===== src/rtl/sp_update_unit_pkg.sv =====
// Shared definitions for the stack-pointer datapath (SP forwarding,
// hazard logic and the SP update unit).
//   op_t    : stack operation encodings carried on op_type
//   state_t : two-word sequencing FSM states
//   SP_RESET_DEFAULT / STACK_LIMIT_DEFAULT : default stack bounds
package sp_update_unit_pkg;

  typedef enum logic [1:0] {
    OP_PUSH = 2'b00,
    OP_POP  = 2'b01,
    OP_CALL = 2'b10,
    OP_RET  = 2'b11
  } op_t;

  typedef enum logic {
    ST_IDLE   = 1'b0,
    ST_SECOND = 1'b1
  } state_t;

  localparam logic [31:0] SP_RESET_DEFAULT    = 32'h000F_FFFF;
  localparam logic [31:0] STACK_LIMIT_DEFAULT = 32'h0000_0000;

endpackage


===== src/rtl/sp_update_unit_bound_check.sv =====
// sp_bound_check: combinational stack bound check on the base SP of a
// stack operation.
//   base      : SP value the operation starts from
//   op_type   : PUSH/POP/CALL/RET
//   overflow  : a push-type op would go below STACK_LIMIT
//   underflow : a pop-type op would go at/above SP_RESET
module sp_bound_check
  import sp_update_unit_pkg::*;
#(
  parameter int                  SP_WIDTH    = 32,
  parameter logic [SP_WIDTH-1:0] SP_RESET    = SP_WIDTH'(SP_RESET_DEFAULT),
  parameter logic [SP_WIDTH-1:0] STACK_LIMIT = SP_WIDTH'(STACK_LIMIT_DEFAULT)
) (
  input  logic [SP_WIDTH-1:0] base,
  input  logic [1:0]          op_type,
  output logic                overflow,
  output logic                underflow
);

  // Two guard bits: base+1 never wraps, and the MSB of a difference is a
  // clean borrow, so every comparison is exact with no modulo effects.
  localparam int XW = SP_WIDTH + 2;

  function automatic logic below(input logic [XW-1:0] a, input logic [XW-1:0] b);
    logic [XW-1:0] d;
    d = a - b;
    return d[XW-1];
  endfunction

  logic [XW-1:0] base_x, limit_x, reset_x, one_x;

  assign base_x  = XW'(base);
  assign limit_x = XW'(STACK_LIMIT);
  assign reset_x = XW'(SP_RESET);
  assign one_x   = XW'(1);

  always_comb begin
    overflow  = 1'b0;
    underflow = 1'b0;
    case (op_t'(op_type))
      OP_PUSH: overflow  = below(base_x, limit_x);
      OP_CALL: overflow  = below(base_x, limit_x + one_x);
      OP_POP:  underflow = !below(base_x, reset_x);
      OP_RET:  underflow = !below(base_x + one_x, reset_x);
      default: ;
    endcase
  end

endmodule


===== src/rtl/sp_update_unit.sv =====
// sp_update_unit: owns the architectural stack pointer and generates stack
// memory addresses. 1-word ops (PUSH/POP) complete in one cycle; 2-word ops
// (CALL/RET, 32-bit PC on 16-bit memory) take two cycles and stall upstream.
//   clk, rst      : clock, synchronous active-high reset
//   en            : stage enable, 0 freezes every register
//   stack_op      : request this cycle; op_type selects PUSH/POP/CALL/RET
//   fwd_valid/sp  : forwarded SP, newer than sp_out when fwd_valid=1
//   mem_addr      : registered stack address; mem_valid qualifies it
//   mem_half      : 2-word ops, 0 = high PC half, 1 = low half
//   sp_out        : committed SP
//   busy          : second access pending, upstream must hold
//   done          : op completed (including faulted ops)
//   exc_overflow  : push below STACK_LIMIT rejected
//   exc_underflow : pop at/above SP_RESET rejected
module sp_update_unit
  import sp_update_unit_pkg::*;
#(
  parameter int                  SP_WIDTH    = 32,
  parameter logic [SP_WIDTH-1:0] SP_RESET    = SP_WIDTH'(SP_RESET_DEFAULT),
  parameter logic [SP_WIDTH-1:0] STACK_LIMIT = SP_WIDTH'(STACK_LIMIT_DEFAULT)
) (
  input  logic                clk,
  input  logic                rst,
  input  logic                en,
  input  logic                stack_op,
  input  logic [1:0]          op_type,
  input  logic                fwd_valid,
  input  logic [SP_WIDTH-1:0] fwd_sp,
  output logic [SP_WIDTH-1:0] mem_addr,
  output logic                mem_valid,
  output logic                mem_half,
  output logic [SP_WIDTH-1:0] sp_out,
  output logic                busy,
  output logic                done,
  output logic                exc_overflow,
  output logic                exc_underflow
);

  state_t              state;
  op_t                 op_p1;
  logic [SP_WIDTH-1:0] base_p1;
  logic [SP_WIDTH-1:0] base;
  logic                ovf, unf;

  // fwd_sp is only looked at when fwd_valid, so a floating bus never
  // reaches the datapath.
  assign base = fwd_valid ? fwd_sp : sp_out;

  sp_bound_check #(
    .SP_WIDTH   (SP_WIDTH),
    .SP_RESET   (SP_RESET),
    .STACK_LIMIT(STACK_LIMIT)
  ) u_bound (
    .base     (base),
    .op_type  (op_type),
    .overflow (ovf),
    .underflow(unf)
  );

  // Acceptance stage (IDLE) and second-access stage (SECOND)
  always_ff @(posedge clk) begin
    if (rst) begin
      state         <= ST_IDLE;
      sp_out        <= SP_RESET;
      mem_addr      <= '0;
      mem_valid     <= 1'b0;
      mem_half      <= 1'b0;
      busy          <= 1'b0;
      done          <= 1'b0;
      exc_overflow  <= 1'b0;
      exc_underflow <= 1'b0;
    end else if (en) begin
      mem_valid     <= 1'b0;
      done          <= 1'b0;
      exc_overflow  <= 1'b0;
      exc_underflow <= 1'b0;
      case (state)
        ST_IDLE: begin
          if (stack_op) begin
            if (ovf || unf) begin
              // Rejected op: report and complete, commit nothing.
              exc_overflow  <= ovf;
              exc_underflow <= unf;
              done          <= 1'b1;
              mem_half      <= 1'b0;
            end else begin
              case (op_t'(op_type))
                OP_PUSH: begin
                  mem_addr  <= base;
                  mem_valid <= 1'b1;
                  mem_half  <= 1'b0;
                  sp_out    <= base - SP_WIDTH'(1);
                  done      <= 1'b1;
                end
                OP_POP: begin
                  mem_addr  <= base + SP_WIDTH'(1);
                  mem_valid <= 1'b1;
                  mem_half  <= 1'b0;
                  sp_out    <= base + SP_WIDTH'(1);
                  done      <= 1'b1;
                end
                OP_CALL: begin
                  mem_addr  <= base;
                  mem_valid <= 1'b1;
                  mem_half  <= 1'b0;
                  busy      <= 1'b1;
                  base_p1   <= base;
                  op_p1     <= OP_CALL;
                  state     <= ST_SECOND;
                end
                default: begin
                  mem_addr  <= base + SP_WIDTH'(1);
                  mem_valid <= 1'b1;
                  mem_half  <= 1'b1;
                  busy      <= 1'b1;
                  base_p1   <= base;
                  op_p1     <= OP_RET;
                  state     <= ST_SECOND;
                end
              endcase
            end
          end
        end
        ST_SECOND: begin
          // Base was latched at acceptance; SP commits only here.
          mem_valid <= 1'b1;
          done      <= 1'b1;
          busy      <= 1'b0;
          state     <= ST_IDLE;
          if (op_p1 == OP_CALL) begin
            mem_addr <= base_p1 - SP_WIDTH'(1);
            mem_half <= 1'b1;
            sp_out   <= base_p1 - SP_WIDTH'(2);
          end else begin
            mem_addr <= base_p1 + SP_WIDTH'(2);
            mem_half <= 1'b0;
            sp_out   <= base_p1 + SP_WIDTH'(2);
          end
        end
        default: state <= ST_IDLE;
      endcase
    end
  end

endmodule


===== config.mk =====
export PLATFORM = asap7
export DESIGN_NAME = sp_update_unit
export DESIGN_NICKNAME = d
export VERILOG_FILES = /design/src/rtl/sp_update_unit_pkg.sv /design/src/rtl/sp_update_unit_bound_check.sv /design/src/rtl/sp_update_unit.sv
export SDC_FILE = /design/constraint.sdc
export NUM_CORES = 1
export LEC_CHECK = 0
export ABC_AREA = 0
export BUFFER_PORTS_ARGS = -buffer_cell BUFx2_ASAP7_75t_R
export CORE_AREA = 1.2 1.2 18.2 18.4
export CORNER = WC
export DETAILED_ROUTE_END_ITERATION = 16
export DIE_AREA = 0 0 19.4 19.6
export PLACE_DENSITY = 0.73
export REMOVE_ABC_BUFFERS = 1
export SYNTH_ARGS = -nofsm -noshare
export SYNTH_HDL_FRONTEND = slang
export SYNTH_SLANG_ARGS = --single-unit

===== constraint.sdc =====
# times in ps, capacitances in fF
create_clock -name clk -period 914 [get_ports clk]
set_input_delay 274.2 -clock clk [delete_from_list [all_inputs] [get_ports clk]]
set_output_delay 274.2 -clock clk [all_outputs]
set_load 1 [all_outputs]

==> results.yml, run 1 <==
sta:
  setup_violations: 0
  drv_slew: 0
  period_minus_slack_ps: 893.9
  hold_slack_ps: 92.60
  max_freq_mhz: 1119
  slew_headroom_pct: 24.55
  rsz0062_at_grt: "no"
  fin_crit_sh_pct: 97.80
  skew_ps: 10.74
  layout_setup_ws_ps: 20.09
  hold_viol_final: 0
  tightest_slew_ps: 241.4
critical_path:
  cp_slowest_cell: "OR5x1"
  end_kind: "flop"
  endpoint: "mem_addr[5]"
  crit_arrival_ps: 973
  critPathTopFamily: "simple AND/OR/NAND/NOR gates"
  reg2regPathDepth: 10
  r2r_start: "base_p1[2]"
  r2r_end: "mem_addr[25]"
  crit_top_cell: "BUFx6f"
  crit_path_start_kind: "input pin"
  rrSetupSlack_ps: 132
  worstSetupStartpoint: "fwd_valid"
  cp_num_cells: 14
  path_buf_inv: 4
  max_stage_delay_ps: 81
  crit_path_cell_trace: "BUFx4 -> BUFx6f -> BUFx6f -> NAND2x1 -> AOI22x1 -> AND5x2 -> NAND2x1 -> OR4x1 -> AO32x1 -> OR5x1 -> AO221x2 -> BUFx6f -> AOI211x1 -> OA21x2"
  cp_max_fo: 34
  worst_ep_required_time_ps: 993
  path_class: "input pin to flop"
synthesis:
  ys_top_cells_by_count: "NAND2x1, AND3x1, DFFHQNx1, XNOR2x2"
  yosysMostFrequentCell: "NAND2x1"
  ys_warn_count: 1
  yosys.area.top_type: "DFFHQNx1"
  synth_area_leaders: "DFFHQNx1, XNOR2x2, NAND2x1, AND3x1, AO21x1"
  syn_avg_cell_area_um2: 0.1144
  ys_ff_latch: 104
  ys_seq_area_share_pct: 20.49
  synth_top_area_share_pct: 20.49
  ys.flop_type: "DFFHQNx1"
  synthArstFlopShare_pct: 0
  syn_inst: 1294
  yosysUniqueCellTypes: 39
  syn_area_um2: 148.0
placement:
  hpwl_mm: 3.062
  globalplace.congestion: 0.6488
  post-place-cells: 1595
  placed_cell_area_um2: 165.1
  dp_slack_ps: -72.69
  port_buffers: 108
cells_and_area:
  diodes: 0
  finalNonFillerCells: 1611
  nets: 1519
  drive_gt1_share_pct: 45.52
  design_area_um2: 167.4
  areaGrowthSynthToFinish_pct: 13.09
  fillers: 1631
cts:
  cts_tree: "done"
  cts_made_buffers: 9
  clkTransAtPathRegs_ps: 50
  insertion_delay_ps: 105
  root_buffer: "BUFx4"
  holdBufCountCts: 0
  cts.sinks: 104
  cts_htree_levels: 3
  cts_setup_buffers: 0
  cts-resized-gates: 0
  clk_path_buf_depth: 2
route:
  drtAntennaViolNets: 0
  wl_m3_mm: 1.939
  drtIter0Drc: 351
  routed_wl_mm: 3.965
  drt-m2-wl_mm: 1.424
  drc: 0
  dr_wl_m4_um: 460
  via_per_inst: 7.924
  dr_total_vias: 12766
  drt-wirelength-per-cell_um: 2.461
  first_pass_iters: 4
power:
  p_per_area_nw_per_um2: 2207
  peakVddDrop_uv: 883.4
  p_leak_nw: 2152
floorplanning:
  rows: 63
  fp.dieH_um: 19.60
  die_area_um2: 380.2
  core_um2: 288.4
  die_w_um: 19.40
  top_level_ports: 109
  initial_core_util_pct: 51.31
grt:
  grt_pass1_vias: 11256
  gr-usage-all-layers_pct: 12.18
  grt_first_pass_wirelength_mm: 5.932
  overflow: 0
  grt_max_degree: 81
run_status:
  outcome: "complete, no violations"
min_path:
  hold_path_class: "flop to flop"
flow_run:
  maxCapViolations: 0
metrics by stage:
step | utilization, % | power, mW | setup TNS, ps
floorplan | - | 0.2634 | -36442
global placement | 57.23 | 0.3004 | -4134
detailed placement | 57.23 | 0.3018 | -4811
CTS | 58.03 | 0.3678 | 0
global route | 58.03 | 0.3793 | 0
finish | 58.03 | 0.3694 | 0
layout by cell type (no fill, tap or decap), types with 4 or more instances in the layout:
cell / n
INVx1: 93
NAND3x1: 5
AOI21x1: 38
AND4x1: 24
BUFx6f: 15
OAI21x1: 23
AND3x1: 110
AOI22x1: 7
BUFx4: 10
OA211x2: 52
AO32x1: 10
XOR2x2: 20
AO21x1: 95
AO221x1: 8
AND2x2: 78
XNOR2x2: 97
AOI211x1: 8
OA21x2: 66
OR2x2: 30
OR5x1: 8
BUFx2: 262
AO22x1: 9
AND5x1: 8
OR4x1: 24
OR3x1: 63
NOR3x1: 4
BUFx3: 22
NAND2x1: 144
NOR2x1: 24
DFFHQNx1: 102
worst reg2reg max path: cells and delay by family (launching register included):
| kind | cells | stage delay (ps) |
|---|---|---|
| AND/OR/NAND/NOR | 6 | 488 |
| flip-flops | 1 | 131 |
| AO/OA/AOI/OAI | 3 | 95 |
| XOR/XNOR | 1 | 49 |
per-layer routing:
layer  GRT usage [%]  part of all wire, %  up-vias
M1                 -                    -     4822
M2             27.82                   36     6848
M3             25.51                   49      961
M4             2.370                   12      135
M5             3.102                  3.5        0
M6                 0                    0        0
M7                 0                    0        -
logic make-up after synthesis:
| kind of cell | Yosys count | share of synthesized area (%) |
|---|---|---|
| buffers and inverters | 221 | 9.665 |
| xor gates and xnor gates | 117 | 12.68 |
| DFF | 104 | 20.49 |
| AOI/OAI and AO/OA | 326 | 24.38 |
| and+or+nand+nor | 526 | 32.78 |
sequential cells by signal, indices dropped and copies added (netlist names):
signal         count
done               1
op_p1              1
state              1
mem_addr          32
mem_half           1
base_p1           32
busy               1
sp_out            32
mem_valid          1
exc_underflow      1
exc_overflow       1
report_power, final:
part	internal, mW	total (mW)	switching [mW]
Combinational	0.0840	0.150	0.0647
Sequential	0.124	0.149	0.0244
Clock	0.0305	0.0701	0.0396
Total	0.239	0.369	0.129
how the worst min path moves through the flow:
| stage | from | end | slack [ps] | cells after the start |
|---|---|---|---|---|
| 4_1_cts | sp_out[27] | sp_out[27] | 93 | 1 |
| 3_5_place_dp | sp_out[27] | sp_out[27] | 92 | 1 |
| 5_1_grt | sp_out[27] | sp_out[27] | 96 | 1 |
| 2_1_floorplan | sp_out[27] | sp_out[27] | 87 | 1 |
| 3_3_place_gp | sp_out[27] | sp_out[27] | 93 | 1 |
| 6_report | sp_out[27] | sp_out[27] | 93 | 1 |
cell type report:
type                            instances  area [µm²]  share of cell area (%)
Inverter                               95       4.184                   2.500
Clock inverter                          3      0.5395                  0.3223
Multi-Input combinational cell        969       103.4                   61.76
Sequential cell                       104       30.37                   18.15
Tap cell                              126       3.674                   2.195
Timing Repair Buffer                  301       23.47                   14.03
Clock buffer                           13       1.750                   1.045
Note: power is estimated with default switching activity, not from simulation.
==> run 2, diff against run 1 <==
--- a/config.mk
+++ b/config.mk
@@ -11,7 +11,7 @@
 export CORNER = WC
 export DETAILED_ROUTE_END_ITERATION = 16
 export DIE_AREA = 0 0 19.4 19.6
-export PLACE_DENSITY = 0.73
+export PLACE_DENSITY = 0.71
 export REMOVE_ABC_BUFFERS = 1
 export SYNTH_ARGS = -nofsm -noshare
 export SYNTH_HDL_FRONTEND = slang
==> constraint.sdc (replaced) <==
# times in ps, capacitances in fF
create_clock -name clk -period 840 [get_ports clk]
set_input_delay 252 -clock clk [delete_from_list [all_inputs] [get_ports clk]]
set_output_delay 252 -clock clk [all_outputs]
set_load 1 [all_outputs]
==> run 2 against run 1 <==
Effect of this change:
- critical path depth stayed put
- sequential power rose by 6%
- setup slack lost 17 ps
- first-iteration DRC count shrank 25%
- clock skew is essentially flat
- sequential share of layout area decreased by 0.42 points
- cell count rose by 2.0%
- die area unchanged
- register-to-register slack got worse by 28 ps
- combinational power increased by 16%
- sequential cell count unchanged
- final area rose by 2.4%
- critical path type unchanged
==> results.yml, run 2 (synthesis gave the netlist of run 1 again) <==
route:
  routed_wl_mm: 4.123
  first_pass_iters: 6
  drt-wirelength-per-cell_um: 2.509
  drtAntennaViolNets: 0
  dr_total_vias: 12898
  via_per_inst: 7.850
  drtIter0Drc: 265
  drc: 0
cells_and_area:
  areaGrowthSynthToFinish_pct: 15.80
  design_area_um2: 171.4
  finalNonFillerCells: 1643
  reg.largest.list: "base_p1 x32, mem_addr x32, sp_out x32"
  final_util_pct: 59.42
  drive_gt1_share_pct: 46.93
  final_cell_mix: "BUFx2, NAND2x1, AND3x1"
  mostFrequentLayoutCell: "BUFx2"
  nets: 1551
  diodes: 0
sta:
  fin_crit_sh_pct: 99.58
  max_freq_mhz: 1196
  setup_violations: 0
  period_minus_slack_ps: 836.4
  drv_slew: 0
  layout_setup_ws_ps: 3.555
  tightest_slew_ps: 298.9
  rsz0062_at_grt: "no"
  slew_headroom_pct: 6.603
  hold_viol_final: 0
  skew_ps: 10.73
power:
  p_per_area_nw_per_um2: 2389
  power_uw: 409.4
  peakVddDrop_uv: 1261
  p_leak_nw: 2241
cts:
  holdBufCountCts: 0
  cts.sinks: 104
  cts_tree: "done"
  root_buffer: "BUFx4"
  cts_htree_levels: 3
  clkTransAtPathRegs_ps: 51
  insertion_delay_ps: 106
  cts_made_buffers: 9
  clk_path_buf_depth: 2
floorplanning:
  initial_core_util_pct: 51.31
  die_area_um2: 380.2
  fp.dieH_um: 19.60
  rows: 63
  die_w_um: 19.40
  core_um2: 288.4
  top_level_ports: 109
critical_path:
  end_kind: "flop"
  rrSetupSlack_ps: 104
  cp_slowest_cell: "OR5x1"
  crit_arrival_ps: 918
  crit_path_cell_trace: "BUFx12f -> BUFx12f -> OR4x1 -> OA21x2 -> NOR3x2 -> AND4x1 -> XNOR2x2 -> AO32x1 -> OR5x1 -> AO221x2 -> BUFx12f -> BUFx3 -> AOI211x1 -> OA21x2"
  worst_ep_required_time_ps: 922
  path_class: "input pin to flop"
  worstSetupStartpoint: "fwd_valid"
  endpoint: "mem_addr[26]"
  r2r_start: "sp_out[3]"
  reg2regPathDepth: 12
  crit_top_cell: "BUFx12f"
  cp_max_fo: 11
  r2r_end: "mem_addr[26]"
  crit_path_start_kind: "input pin"
  max_stage_delay_ps: 79
grt:
  gr-usage-all-layers_pct: 12.53
  grt_max_degree: 83
  grt_pass1_vias: 11471
  overflow: 0
  grt_first_pass_wirelength_mm: 6.085
placement:
  hpwl_mm: 3.086
  dp_slack_ps: -122.0
  port_buffers: 108
  post-place-cells: 1605
  placed_cell_area_um2: 166.3
  globalplace.congestion: 0.6358
min_path:
  hold_path_class: "flop to flop"
flow_run:
  maxCapViolations: 0
run_status:
  outcome: "complete, no violations"
[run 2: cell types whose count changed in the layout (fill, tap and decap cells not counted), moves of 2 or more]
cell,change
AO22x2,+2
BUFx6f,+5
AO22x1,-2
BUFx12f,+6
BUFx3,+2
BUFx2,+15
BUFx4f,+5
[run 2: critical path: cells and delay by family]
kind            cells  cell delay (ps)
buf+inv             4              134
xor+xnor            1               57
simple gates        4              228
compound gates      5              235
[run 2: where the power goes]
part	switching, mW	internal, mW	total (mW)
clock network	0.0434	0.0339	0.0774
logic	0.0760	0.0957	0.174
registers	0.0230	0.135	0.158
[run 2: worst min-delay path by stage]
stage	from	endpoint	slack, ps	cells past startpoint
floorplan	sp_out[27]	sp_out[27]	87	1
finish	sp_out[27]	sp_out[27]	95	1
detailed placement	sp_out[27]	sp_out[27]	94	1
global placement	sp_out[27]	sp_out[27]	93	1
CTS	sp_out[27]	sp_out[27]	95	1
global route	sp_out[27]	sp_out[27]	100	1
[run 2: metal layers]
metal  wire, µm  up-vias  track usage [%]
M1            -     4886                -
M2         1447     6960            28.01
M3         2081      928            26.94
M4          491      124            2.844
M5          102        0            2.390
M6            0        0          0.03225
M7            0        -           0.2228
[run 2: final cells by class]
cell class / count / area, µm²
fillers: 1650 / 117.0
multi-input cells: 969 / 103.5
flip-flops and latches: 104 / 30.37
repair buffers: 333 / 27.48
inverters: 95 / 4.184
well taps: 126 / 3.674
clock buffers: 13 / 1.793
clock inverters: 3 / 0.3353
[run 2: per-stage QoR]
step / hold slack, ps / setup TNS [ps]
6_report: 94.58 / 0
3_3_place_gp: 93.37 / -9516
5_1_grt: 100.4 / 0
3_5_place_dp: 93.82 / -9920
4_1_cts: 94.84 / -62.65
2_1_floorplan: 86.79 / -43248
[run 2: what timing repair did]
action	in CTS	in global routing
cloned	0	2
setup buffers	1	19
pin swaps	1	10
gates resized for setup	0	21
setup endpoints to repair	19	57
